File: src/rtl/bcd_conv_pkg.sv
// Shared types and constants for the reverse double-dabble BCD-to-binary converter.
package bcd_conv_pkg;

   typedef logic [3:0] bcd_digit_t;

   typedef enum logic [1:0] {
      IDLE,
      SHIFT,
      DONE
   } state_t;

   localparam int         BCD_DIGITS = 4;
   localparam int         BCD_SHIFTS = 14;
   localparam bcd_digit_t BCD_CORR   = 4'd3;
   localparam bcd_digit_t BCD_THRESH = 4'd8;

endpackage

File: src/rtl/bcd_digit_correct.sv
// Per-digit correction after a right shift: digits >= 8 lose 3 (pure combinational).
module bcd_digit_correct
   import bcd_conv_pkg::*;
(
   input  bcd_digit_t digit_i,
   output bcd_digit_t digit_o
);

   // A value >= 8 means a bit worth 10 arrived from the digit above; halved it is worth 5, not 8.
   assign digit_o = (digit_i >= BCD_THRESH) ? digit_i - BCD_CORR : digit_i;

endmodule

File: src/rtl/bcd_to_binary_big.sv
// Sequential 4-digit BCD to 16-bit binary converter, SHIFTS+2 cycle latency, start ignored while busy.
// Optional BCD_INVALID_CHECK_EN adds bcd_err and short-circuits conversion of non-decimal digits.
module bcd_to_binary_big
   import bcd_conv_pkg::*;
#(
   parameter int DIGITS = BCD_DIGITS,
   parameter int OUT_W  = 16,
   parameter int SHIFTS = BCD_SHIFTS
)
(
   input  logic             clk,
   input  logic             rst,
   input  logic             start,
   input  logic [3:0]       thousands,
   input  logic [3:0]       hundreds,
   input  logic [3:0]       tens,
   input  logic [3:0]       ones,
   output logic             busy,
   output logic             done,
`ifdef BCD_INVALID_CHECK_EN
   output logic             bcd_err,
`endif
   output logic [OUT_W-1:0] sixteen_bit_value
);

   localparam int BW    = 4 * DIGITS;
   localparam int CNT_W = $clog2(SHIFTS + 1);

   state_t              state_q, state_d;
   logic [BW-1:0]       bcd_q, bcd_d;
   logic [SHIFTS-1:0]   bin_q, bin_d;
   logic [CNT_W-1:0]    cnt_q, cnt_d;
   logic [OUT_W-1:0]    val_q, val_d;
   logic                done_q, done_d;

   logic [BW-1:0]        bcd_in;
   logic [BW+SHIFTS-1:0] shifted;
   logic [BW-1:0]        bcd_corr;

   assign bcd_in  = BW'({thousands, hundreds, tens, ones});
   assign shifted = {bcd_q, bin_q} >> 1;

   for (genvar g = 0; g < DIGITS; g++) begin : g_corr
      bcd_digit_correct u_corr (
         .digit_i (shifted[SHIFTS + 4*g +: 4]),
         .digit_o (bcd_corr[4*g +: 4])
      );
   end

`ifdef BCD_INVALID_CHECK_EN
   logic in_invalid;
   logic err_q, err_d;
   logic bcd_err_q, bcd_err_d;

   assign in_invalid = (thousands > 4'd9) || (hundreds > 4'd9) ||
                       (tens > 4'd9) || (ones > 4'd9);
   assign bcd_err    = bcd_err_q;
`endif

   always_comb begin
      state_d = state_q;
      bcd_d   = bcd_q;
      bin_d   = bin_q;
      cnt_d   = cnt_q;
      val_d   = val_q;
      done_d  = 1'b0;
`ifdef BCD_INVALID_CHECK_EN
      err_d     = err_q;
      bcd_err_d = 1'b0;
`endif
      case (state_q)
         IDLE: begin
            if (start) begin
               bcd_d   = bcd_in;
               bin_d   = '0;
               cnt_d   = '0;
               state_d = SHIFT;
`ifdef BCD_INVALID_CHECK_EN
               err_d = in_invalid;
               if (in_invalid) state_d = DONE;
`endif
            end
         end
         SHIFT: begin
            bcd_d = bcd_corr;
            bin_d = shifted[SHIFTS-1:0];
            cnt_d = cnt_q + CNT_W'(1);
            if (cnt_q == CNT_W'(SHIFTS - 1)) state_d = DONE;
         end
         DONE: begin
            val_d   = OUT_W'(bin_q);
            done_d  = 1'b1;
            state_d = IDLE;
`ifdef BCD_INVALID_CHECK_EN
            bcd_err_d = err_q;
            if (err_q) val_d = '0;
`endif
         end
         default: state_d = IDLE;
      endcase
   end

   always_ff @(posedge clk) begin
      if (rst) begin
         state_q <= IDLE;
         bcd_q   <= '0;
         bin_q   <= '0;
         cnt_q   <= '0;
         val_q   <= '0;
         done_q  <= 1'b0;
`ifdef BCD_INVALID_CHECK_EN
         err_q     <= 1'b0;
         bcd_err_q <= 1'b0;
`endif
      end else begin
         state_q <= state_d;
         bcd_q   <= bcd_d;
         bin_q   <= bin_d;
         cnt_q   <= cnt_d;
         val_q   <= val_d;
         done_q  <= done_d;
`ifdef BCD_INVALID_CHECK_EN
         err_q     <= err_d;
         bcd_err_q <= bcd_err_d;
`endif
      end
   end

   assign busy              = (state_q != IDLE);
   assign done              = done_q;
   assign sixteen_bit_value = val_q;

endmodule
File: config.mk
export PLATFORM = ihp-sg13g2
export DESIGN_NAME = bcd_to_binary_big
export DESIGN_NICKNAME = d
export VERILOG_FILES = /design/src/rtl/bcd_conv_pkg.sv /design/src/rtl/bcd_digit_correct.sv /design/src/rtl/bcd_to_binary_big.sv
export SDC_FILE = /design/constraint.sdc
export NUM_CORES = 1
export LEC_CHECK = 0
export BUFFER_PORTS_ARGS = -buffer_cell sg13g2_buf_1
export CAP_MARGIN = 20
export CORE_ASPECT_RATIO = 0.6
export CORE_MARGIN = 22
export CORE_UTILIZATION = 45
export DETAILED_ROUTE_END_ITERATION = 7
export MAX_ROUTING_LAYER = Metal4
export PLACE_DENSITY = 0.64
export SETUP_SLACK_MARGIN = 0.15
export SLEW_MARGIN = 20
export SYNTH_ARGS = -nofsm -noshare
export SYNTH_HDL_FRONTEND = slang
export SYNTH_SLANG_ARGS = --single-unit
File: constraint.sdc
create_clock -name clk -period 2.15 [get_ports clk]
set_input_delay 0.3225 -clock clk [delete_from_list [all_inputs] [get_ports clk]]
set_output_delay 0.3225 -clock clk [all_outputs]
set_load 0.01 [all_outputs]
=== Yosys cells after proc, flatten, opt, wreduce, memory -nomap -nowiden ===
Index checks and enable logic that the tools add are counted.

* Word-level logic and storage cells: 39
* Bits of input ports: 19
* Register bits after elaboration: 51
* Output and inout port bits: 18

* Reductions and logical operators: 5
* Mux-type cells: 14
* Equal/unequal tests: 5
* $add $sub $neg: 5
* Order comparisons: 4

{| class="wikitable"
|+ Operators with widths
! cell !! count
|-
| $pmux 16 s2 || 1
|-
| $pmux 14 s2 || 1
|-
| $mux 4 || 5
|-
| $mux 16 || 1
|-
| $mux 14 || 1
|-
| $ge 4x4->1 const B || 3
|-
| $sub 4x2->4 const B || 3
|-
| $pmux 4 s2 || 1
|-
| $add 4x1->4 const B || 1
|-
| $eq 4x4->1 const B || 1
|-
| $ge 3x4->1 const B || 1
|-
| $mux 2 || 2
|-
| $ne 2x2->1 const B || 2
|-
| $pmux 2 s2 || 1
|-
| $reduce_and 2->1 || 2
|-
| $reduce_bool 2->1 || 2
|-
| $sub 3x2->4 const B || 1
|-
| $eq 2x1->1 const B || 1
|-
| $eq 2x2->1 const B || 1
|-
| $logic_not 2->1 || 1
|-
| $mux 1 || 1
|}

=== Logic depth before layout (Yosys ltp) ===
Gate-level depths: netlist of the first run.

* Word-level depth: 3
* Gate-level depth with buffers: 7
* Gate-level depth less buffers: 4

=== Hierarchy ===
From an unflattened synthesis of the first run, not the netlist that was laid out.

* Cell total of the unflattened synthesis: 267
* Area total of the unflattened synthesis: 4704.7 µm²

{| class="wikitable"
|+ Modules (own cells, without submodules)
! module !! instances !! area an instance (µm²) !! cells each
|-
| bcd_to_binary_big || 1 || 4334.6 || 235
|-
| bcd_digit_correct || 4 || 92.5 || 8
|}

=== Worst setup path before layout of the first run ===
No wires, ideal clock.

* Path type: input to register
* From: in start
* To: reg bcd_q[10]
* Stages on the path: 6
* Path buffers: 2
* Library setup time: 0.127 ns
* Data arrival time: 0.806 ns
* Data required time: 2.023 ns
* Slack: 1.218 ns
* Cell sequence: nor2_2 or2_1 buf_4 buf_8 or3_1 o21ai_1

* Longest elaborated chain between the ends: 2

{| class="wikitable"
|+ Ends and longest elaborated chain
! item !! RTL line !! RTL
|-
| start: declaration || bcd_to_binary_big.sv:13 || <nowiki>input logic start,</nowiki>
|-
| $ne 2x2->1 (no source line) || - ||
|-
| $reduce_and 2->1 (no source line) || - ||
|-
| end signal: assignment || bcd_to_binary_big.sv:106 || <nowiki>bcd_q <= '0;</nowiki>
|-
| end signal: assignment || bcd_to_binary_big.sv:117 || <nowiki>bcd_q <= bcd_d;</nowiki>
|-
| end: declaration || bcd_to_binary_big.sv:30 || <nowiki>logic [BW-1:0] bcd_q, bcd_d;</nowiki>
|}

No other way between the ends.
A chain may end at the register's enable or synchronous reset.

=== Worst setup path after layout of the first run ===
* From: reg state_q[1]
* To: reg bin_q[5]

* Longest elaborated chain between the ends: 3
* Elaborated cells on any way between the ends: 6

{| class="wikitable"
|+ Ends and longest elaborated chain
! item !! RTL line !! RTL
|-
| start: declaration || bcd_to_binary_big.sv:29 || <nowiki>state_t state_q, state_d;</nowiki>
|-
| start signal: assignment || bcd_to_binary_big.sv:116 || <nowiki>state_q <= state_d;</nowiki>
|-
| $eq 2x1->1 / $logic_not 2->1 (equally long branches) || bcd_to_binary_big.sv:71 || <nowiki>case (state_q)</nowiki>
|-
| $reduce_bool 2->1 (no source line) / $ne 2x2->1 (equally long branches) || - ||
|-
| $reduce_and 2->1 (no source line) || - ||
|-
| end signal: assignment || bcd_to_binary_big.sv:118 || <nowiki>bin_q <= bin_d;</nowiki>
|-
| end: declaration || bcd_to_binary_big.sv:31 || <nowiki>logic [SHIFTS-1:0] bin_q, bin_d;</nowiki>
|}

Several ways; a longest one is shown, not always the timed one.

==> results of run 1 <==
[flip-flops by register name (all words and copies together) (netlist names)]
name	count
bin_q	14
bcd_q	16
sixteen_bit_value	14
cnt_q	4
done	1
state_q	2
[area by class of cell]
class                           instances  area (sq um)  area share
Clock buffer                            9           131      0.0246
Clock inverter                          5          27.2     0.00513
Inverter                                3          16.3     0.00308
Multi-Input combinational cell        194          1880       0.354
Sequential cell                        51          2500       0.471
Tie cell                               53           385      0.0725
Timing Repair Buffer                   51           370      0.0698
[power by group through the flow]
stage | clock network [mW] | registers, mW | logic [mW]
6_report | 0.367 | 1.33 | 0.118
5_1_grt | 0.418 | 1.33 | 0.137
4_1_cts | 0.381 | 1.33 | 0.117
3_5_place_dp | 0 | 1.35 | 0.116
3_3_place_gp | 0 | 1.35 | 0.115
2_1_floorplan | 0 | 1.34 | 0.0937
[cells by family after synthesis]
kind of cell,count (synthesis),synth area share
buf+inv,20,0.0442
compound gates,58,0.135
flops,51,0.544
simple gates,124,0.231
other cells,2,0.00316
mux,6,0.0237
xor+xnor,6,0.0190
[metrics by stage]
step / power, mW / setup WS (ns) / instances / cell area [sq um] / utilization
2_1_floorplan: 1.44 / 1.22 / 318 / 4960 / -
3_3_place_gp: 1.47 / 0.827 / 352 / 5150 / 0.523
3_5_place_dp: 1.47 / 0.843 / 352 / 5150 / 0.523
4_1_cts: 1.83 / 0.851 / 366 / 5310 / 0.539
5_1_grt: 1.89 / 0.749 / 366 / 5310 / 0.539
6_report: 1.82 / 0.873 / 366 / 5310 / 0.539
[Yosys cell counts (2+ instances only)]
cell | instances | share of area
a221oi_1 | 3 | 0.0095
a21oi_1 | 22 | 0.043
nand3_1 | 4 | 0.0079
a21o_1 | 17 | 0.047
or3_1 | 6 | 0.017
nor2b_1 | 4 | 0.0079
inv_1 | 3 | 0.0036
nor3_1 | 9 | 0.018
nand3b_1 | 4 | 0.011
buf_1 | 7 | 0.011
and4_1 | 2 | 0.0063
nor2_2 | 4 | 0.0095
buf_4 | 3 | 0.0095
mux2_1 | 6 | 0.024
buf_2 | 5 | 0.0099
and2_1 | 16 | 0.032
a22oi_1 | 8 | 0.019
buf_8 | 2 | 0.010
xor2_1 | 2 | 0.0063
xnor2_1 | 4 | 0.013
o21ai_1 | 8 | 0.016
dfrbpq_1 | 51 | 0.54
nand2_1 | 35 | 0.055
nor2_1 | 35 | 0.055
[final timing paths]
check | startpoint | to | slack [ns]
max | state_q[1] | bin_q[5] | 0.87
min | tens[3] | bcd_q[7] | 0.29
max reg2reg | state_q[1] | bin_q[5] | 0.87
min reg2reg | sixteen_bit_value[2] | sixteen_bit_value[2] | 0.30
[per-layer routing]
metal | vias to the layer above | GRT usage
Metal5 | - | -
Metal4 | 0 | 0
Metal3 | 15 | 0.109
Metal2 | 839 | 0.117
Metal1 | 1083 | -
[worst max-delay path, cell delays in order, from the launching register on]
cell	delay (ns)
dfrbpq_1	0.25
buf_1	0.16
nand2b_2	0.21
nor2_2	0.18
buf_1	0.19
and2_1	0.12
a21o_1	0.07
==> results.yml, run 1 <==
outcome:
  status: "finished, final reports clean"
route:
  metal4_length_microns: 56
  vias_per_cell: 5.29
  metal3_length_mm: 4.27
  wl_per_cell_microns: 22.0
  drcViolationCount: 0
  drt_iter0_markers: 93
  postRouteWirelength_mm: 8.06
  firstDrtPassIters: 4
  ant_nets: 0
  vias: 1937
  wl_metal2_mm: 3.73
  topRoutingLayerUsed: "Metal4"
floorplan:
  rows: 20
  fp.dieW_microns: 174
  dieArea_sq_mm: 0.0213
  taps: 0
  ioPinCount: 37
  fp.dieH_microns: 122
  start_util: 0.467
  core-area_sq_mm: 0.00983
worst_hold_path:
  min_delay_path_depth: 3
  hold_class: "in2reg"
cts:
  cts_hold_buffers: 0
  clock_latency_ns: 0.23
  clk_pin_slew_worst_paths_ns: 0.05
  h-tree-depth: 3
  clockBufferDepth: 2
  cts_root_buf: "buf_4"
  cts_setup_buffers: 0
  ctsResizeCount: 0
  cts_tree: "done"
  cts.sinks: 51
  cts_buffers: 9
worst_setup_path:
  end_kind: "flop"
  worstPathRequired_ns: 2.27
  cp_max_fo: 8
  worst_r2r_path_depth: 6
  path_class: "reg2reg"
  start_kind: "flop"
  arrival_ns: 1.39
sta:
  period_share: 0.594
  clock_skew_ns: 0.00287
  drv_fanout: 0
  finalCriticalPeriod_ns: 1.28
  finalSetupViolations: 0
  slew_headroom: 0.899
  fmax_ghz: 0.783
  grt_setup_unrepaired: "false"
  finalHoldViolCount: 0
  tightest_slew_ns: 0.253
  setup-tns-final_ns: 0
  hold_slack_ns: 0.292
  slew_violations: 0
global_route:
  grt_max_degree: 9
  grt_pass1_vias: 2160
  grt_pass1_wl_mm: 13.4
  grt.total_usage: 0.0793
  antenna_found_initial: 0
  grt-ovfl-total: 0
place:
  dp_hpwl_mm: 6.34
  port_buffers: 34
  gp_congestion: 0.605
synthesis:
  ys_seq_elements: 51
  synth_area_sq_mm: 0.00459
  yosys_warnings: 1
  yosysUniqueCellTypes: 31
  synth_ff_type: "dfrbpq_1"
  ys_seq_area_frac: 0.544
  syn_inst: 267
  avgSynthCellArea_sq_um: 17.2
pwr:
  ir_drop_mv: 3.71
  p_seq_frac: 0.733
  switchingPower_uw: 297
  p_sw_frac: 0.164
  p_int_mw: 1.52
  static-leakage-power_nw: 296
  p_clk_frac: 0.202
  combPwrFrac: 0.065
  power_density_mw_per_mm2: 343
final_layout:
  fillCellCount: 576
  drive_above_1_share: 0.0437
  mostFrequentLayoutCells: "dfrbpq_1 (51), tiehi (51), buf_1 (51)"
  antennaDiodeCount: 0
  syn_to_final_growth_pct: 15.5
  nets: 382
run:
  drv_cap: 0
No activity file was read; power rests on OpenSTA's default activity.
==> run 2, diff against run 1 <==
--- a/config.mk
+++ b/config.mk
@@ -5,6 +5,7 @@
 export SDC_FILE = /design/constraint.sdc
 export NUM_CORES = 1
 export LEC_CHECK = 0
+export ABC_AREA = 1
 export BUFFER_PORTS_ARGS = -buffer_cell sg13g2_buf_1
 export CAP_MARGIN = 20
 export CORE_ASPECT_RATIO = 0.6
@@ -12,7 +13,7 @@
 export CORE_UTILIZATION = 45
 export DETAILED_ROUTE_END_ITERATION = 7
 export MAX_ROUTING_LAYER = Metal4
-export PLACE_DENSITY = 0.64
+export PLACE_DENSITY = 0.65
 export SETUP_SLACK_MARGIN = 0.15
 export SLEW_MARGIN = 20
 export SYNTH_ARGS = -nofsm -noshare
==> constraint.sdc (replaced) <==
create_clock -name clk -period 1.2 [get_ports clk]
set_input_delay 0.18 -clock clk [delete_from_list [all_inputs] [get_ports clk]]
set_output_delay 0.18 -clock clk [all_outputs]
set_load 0.01 [all_outputs]
==> run 2 against run 1 <==
Against the previous run: via count is 3.0% higher; power grew 84%; core utilization decreased by 0.14 points; critical endpoint is now bcd_q[5]; clock power grew 81%; critical path type unchanged; combinational power up 130%; fmax increased by 33%; largest cell class unchanged.
==> results.yml, run 2 <==
outcome:
  status: "finished, final reports clean"
synthesis:
  avgSynthCellArea_sq_um: 16.3
  synthTopCellsByCount: "dfrbpq_1 (51), o21ai_1 (39), a21oi_1 (36)"
  ys_seq_elements: 51
  yosysUniqueCellTypes: 24
  synth_comb_area_leader: "compound AO/OA/AOI/OAI gates"
  yosys_warnings: 1
  syn_inst: 275
  yosysTopAreaCellShare: 0.557
  synth_compound_area_frac: 0.191
  synth_mux_area_frac: 0
  synth_most_common_cell: "dfrbpq_1"
  synth_ff_type: "dfrbpq_1"
  yosysTopAreaCell: "dfrbpq_1"
  synth-simple-area-share: 0.150
  ys_top_cells_by_area: "dfrbpq_1 (56%), o21ai_1 (7.9%), a21oi_1 (7.3%)"
  ys_seq_area_frac: 0.557
  synth_area_sq_mm: 0.00448
  synth_xor_area_frac: 0
final_layout:
  instances_no_fill: 382
  mostFrequentLayoutCells: "buf_1 (54), dfrbpq_1 (51), tiehi (51)"
  top_register: "bcd_q"
  syn_to_final_growth_pct: 16.7
  final_common_cell: "buf_1"
  fin_area_sq_mm: 0.00523
  antennaDiodeCount: 0
  drive_above_1_share: 0.0628
  largest_reg_flops: 16
  ff_latch_area_sq_mm: 0.00250
  multi_input_area_sq_mm: 0.00153
  nets: 398
  fillCellCount: 576
  final_util: 0.538
sta:
  slew_headroom: 0.925
  period_share: 0.800
  grt_setup_unrepaired: "false"
  fmax_ghz: 1.04
  slew_violations: 0
  postLayoutSetupSlackWorst_ns: 0.240
  finalHoldViolCount: 0
  tightest_slew_ns: 0.188
  hold_slack_ns: 0.124
  finalSetupViolations: 0
  drv_fanout: 0
  finalCriticalPeriod_ns: 0.960
  setup-tns-final_ns: 0
  clock_skew_ns: 0.00502
route:
  drcViolationCount: 0
  wl_per_cell_microns: 19.9
  metal3_length_mm: 3.62
  metal4_length_microns: 79
  wl_metal2_mm: 3.90
  drt_iter0_markers: 66
  vias: 1996
  vias_per_cell: 5.23
  postRouteWirelength_mm: 7.60
  ant_nets: 0
  firstDrtPassIters: 4
floorplan:
  ioPinCount: 37
  dieArea_sq_mm: 0.0210
  fp.dieH_microns: 121
  fp.dieW_microns: 173
  start_util: 0.461
  core-area_sq_mm: 0.00973
  rows: 20
  taps: 0
pwr:
  ir_drop_mv: 9.90
  power_density_mw_per_mm2: 640
  power_mw: 3.35
  static-leakage-power_nw: 295
place:
  dp.cells: 367
  post_dp_cell_area_sq_mm: 0.00506
  dpl_worst_slack_ns: 0.168
  dp_hpwl_mm: 5.90
  port_buffers: 34
  gp_congestion: 0.604
cts:
  clock_latency_ns: 0.24
  cts_tree: "done"
  clk_pin_slew_worst_paths_ns: 0.05
  cts.sinks: 51
  cts_hold_buffers: 0
  clockBufferDepth: 2
  h-tree-depth: 3
  cts_buffers: 9
  cts_root_buf: "buf_4"
worst_setup_path:
  worstPathRequired_ns: 1.32
  slowest_stage: "dfrbpq_1"
  startpoint: "state_q[0]"
  cp_cell_sequence: "inv_4 > nor2_2 > buf_1 > nand3_1 > o21ai_1 > a21oi_1"
  arrival_ns: 1.08
  end_kind: "flop"
  reg2reg_from: "state_q[0]"
  cpPeakStageDelay_ns: 0.26
  cp_max_fo: 6
  start_kind: "flop"
  path_class: "reg2reg"
global_route:
  antenna_found_initial: 0
  grt_pass1_vias: 2108
  grt.total_usage: 0.0746
  grt_pass1_wl_mm: 12.5
  grt-ovfl-total: 0
  grt_max_degree: 9
worst_hold_path:
  hp-start: "thousands[3]"
  hold_class: "in2reg"
run:
  drv_cap: 0
## run 2: cell types whose count changed after synthesis, sizes merged, moves of 14 or more
cell,delta
o21ai,+31
inv,+27
nor2,-19
a21o,-17
and2,-16
a21oi,+14
## run 2: worst max-delay path: cells and delay by family (launching register included)
family          cells  cell delay [ns]
simple gates        2             0.24
compound gates      2             0.14
flops               1             0.26
buf+inv             2             0.20
## run 2: path summary, 6_finish.rpt
path / to / slack (ns) / depth (start not counted)
setup reg to reg: bcd_q[5] / 0.24 / 6
hold reg to reg: sixteen_bit_value[0] / 0.30 / 2
hold / removal: bcd_q[15] / 0.12 / 3
setup / recovery: bcd_q[5] / 0.24 / 6
## run 2: cell type report
| type | count | share of cell area |
|---|---|---|
| Clock buffer | 9 | 0.0250 |
| Clock inverter | 5 | 0.00520 |
| Inverter | 30 | 0.0336 |
| Multi-Input combinational cell | 173 | 0.293 |
| Sequential cell | 51 | 0.477 |
| Tie cell | 53 | 0.0735 |
| Timing Repair Buffer | 61 | 0.0926 |
## run 2: logic make-up after synthesis
group | after synthesis
AOI/OAI and AO/OA | 91
DFF | 51
other | 2
and+or+nand+nor | 82
buffers and inverters | 49
## run 2: timing repair
action	in CTS	in global routing
setup buffers	0	1
setup endpoints to repair	0	17
gates resized for setup	0	1
## run 2: routing by layer
metal,track usage,share of wire,vias up
Metal1,-,-,1119
Metal2,0.122,0.51,860
Metal3,0.0937,0.48,17
Metal4,0,0.010,0
Metal5,-,0,-
## run 2: where the power goes
group	switching [mW]	internal [mW]	total, mW
clock network	0.374	0.289	0.663
registers	0.0414	2.37	2.41
logic	0.174	0.0994	0.273
total	0.589	2.76	3.35
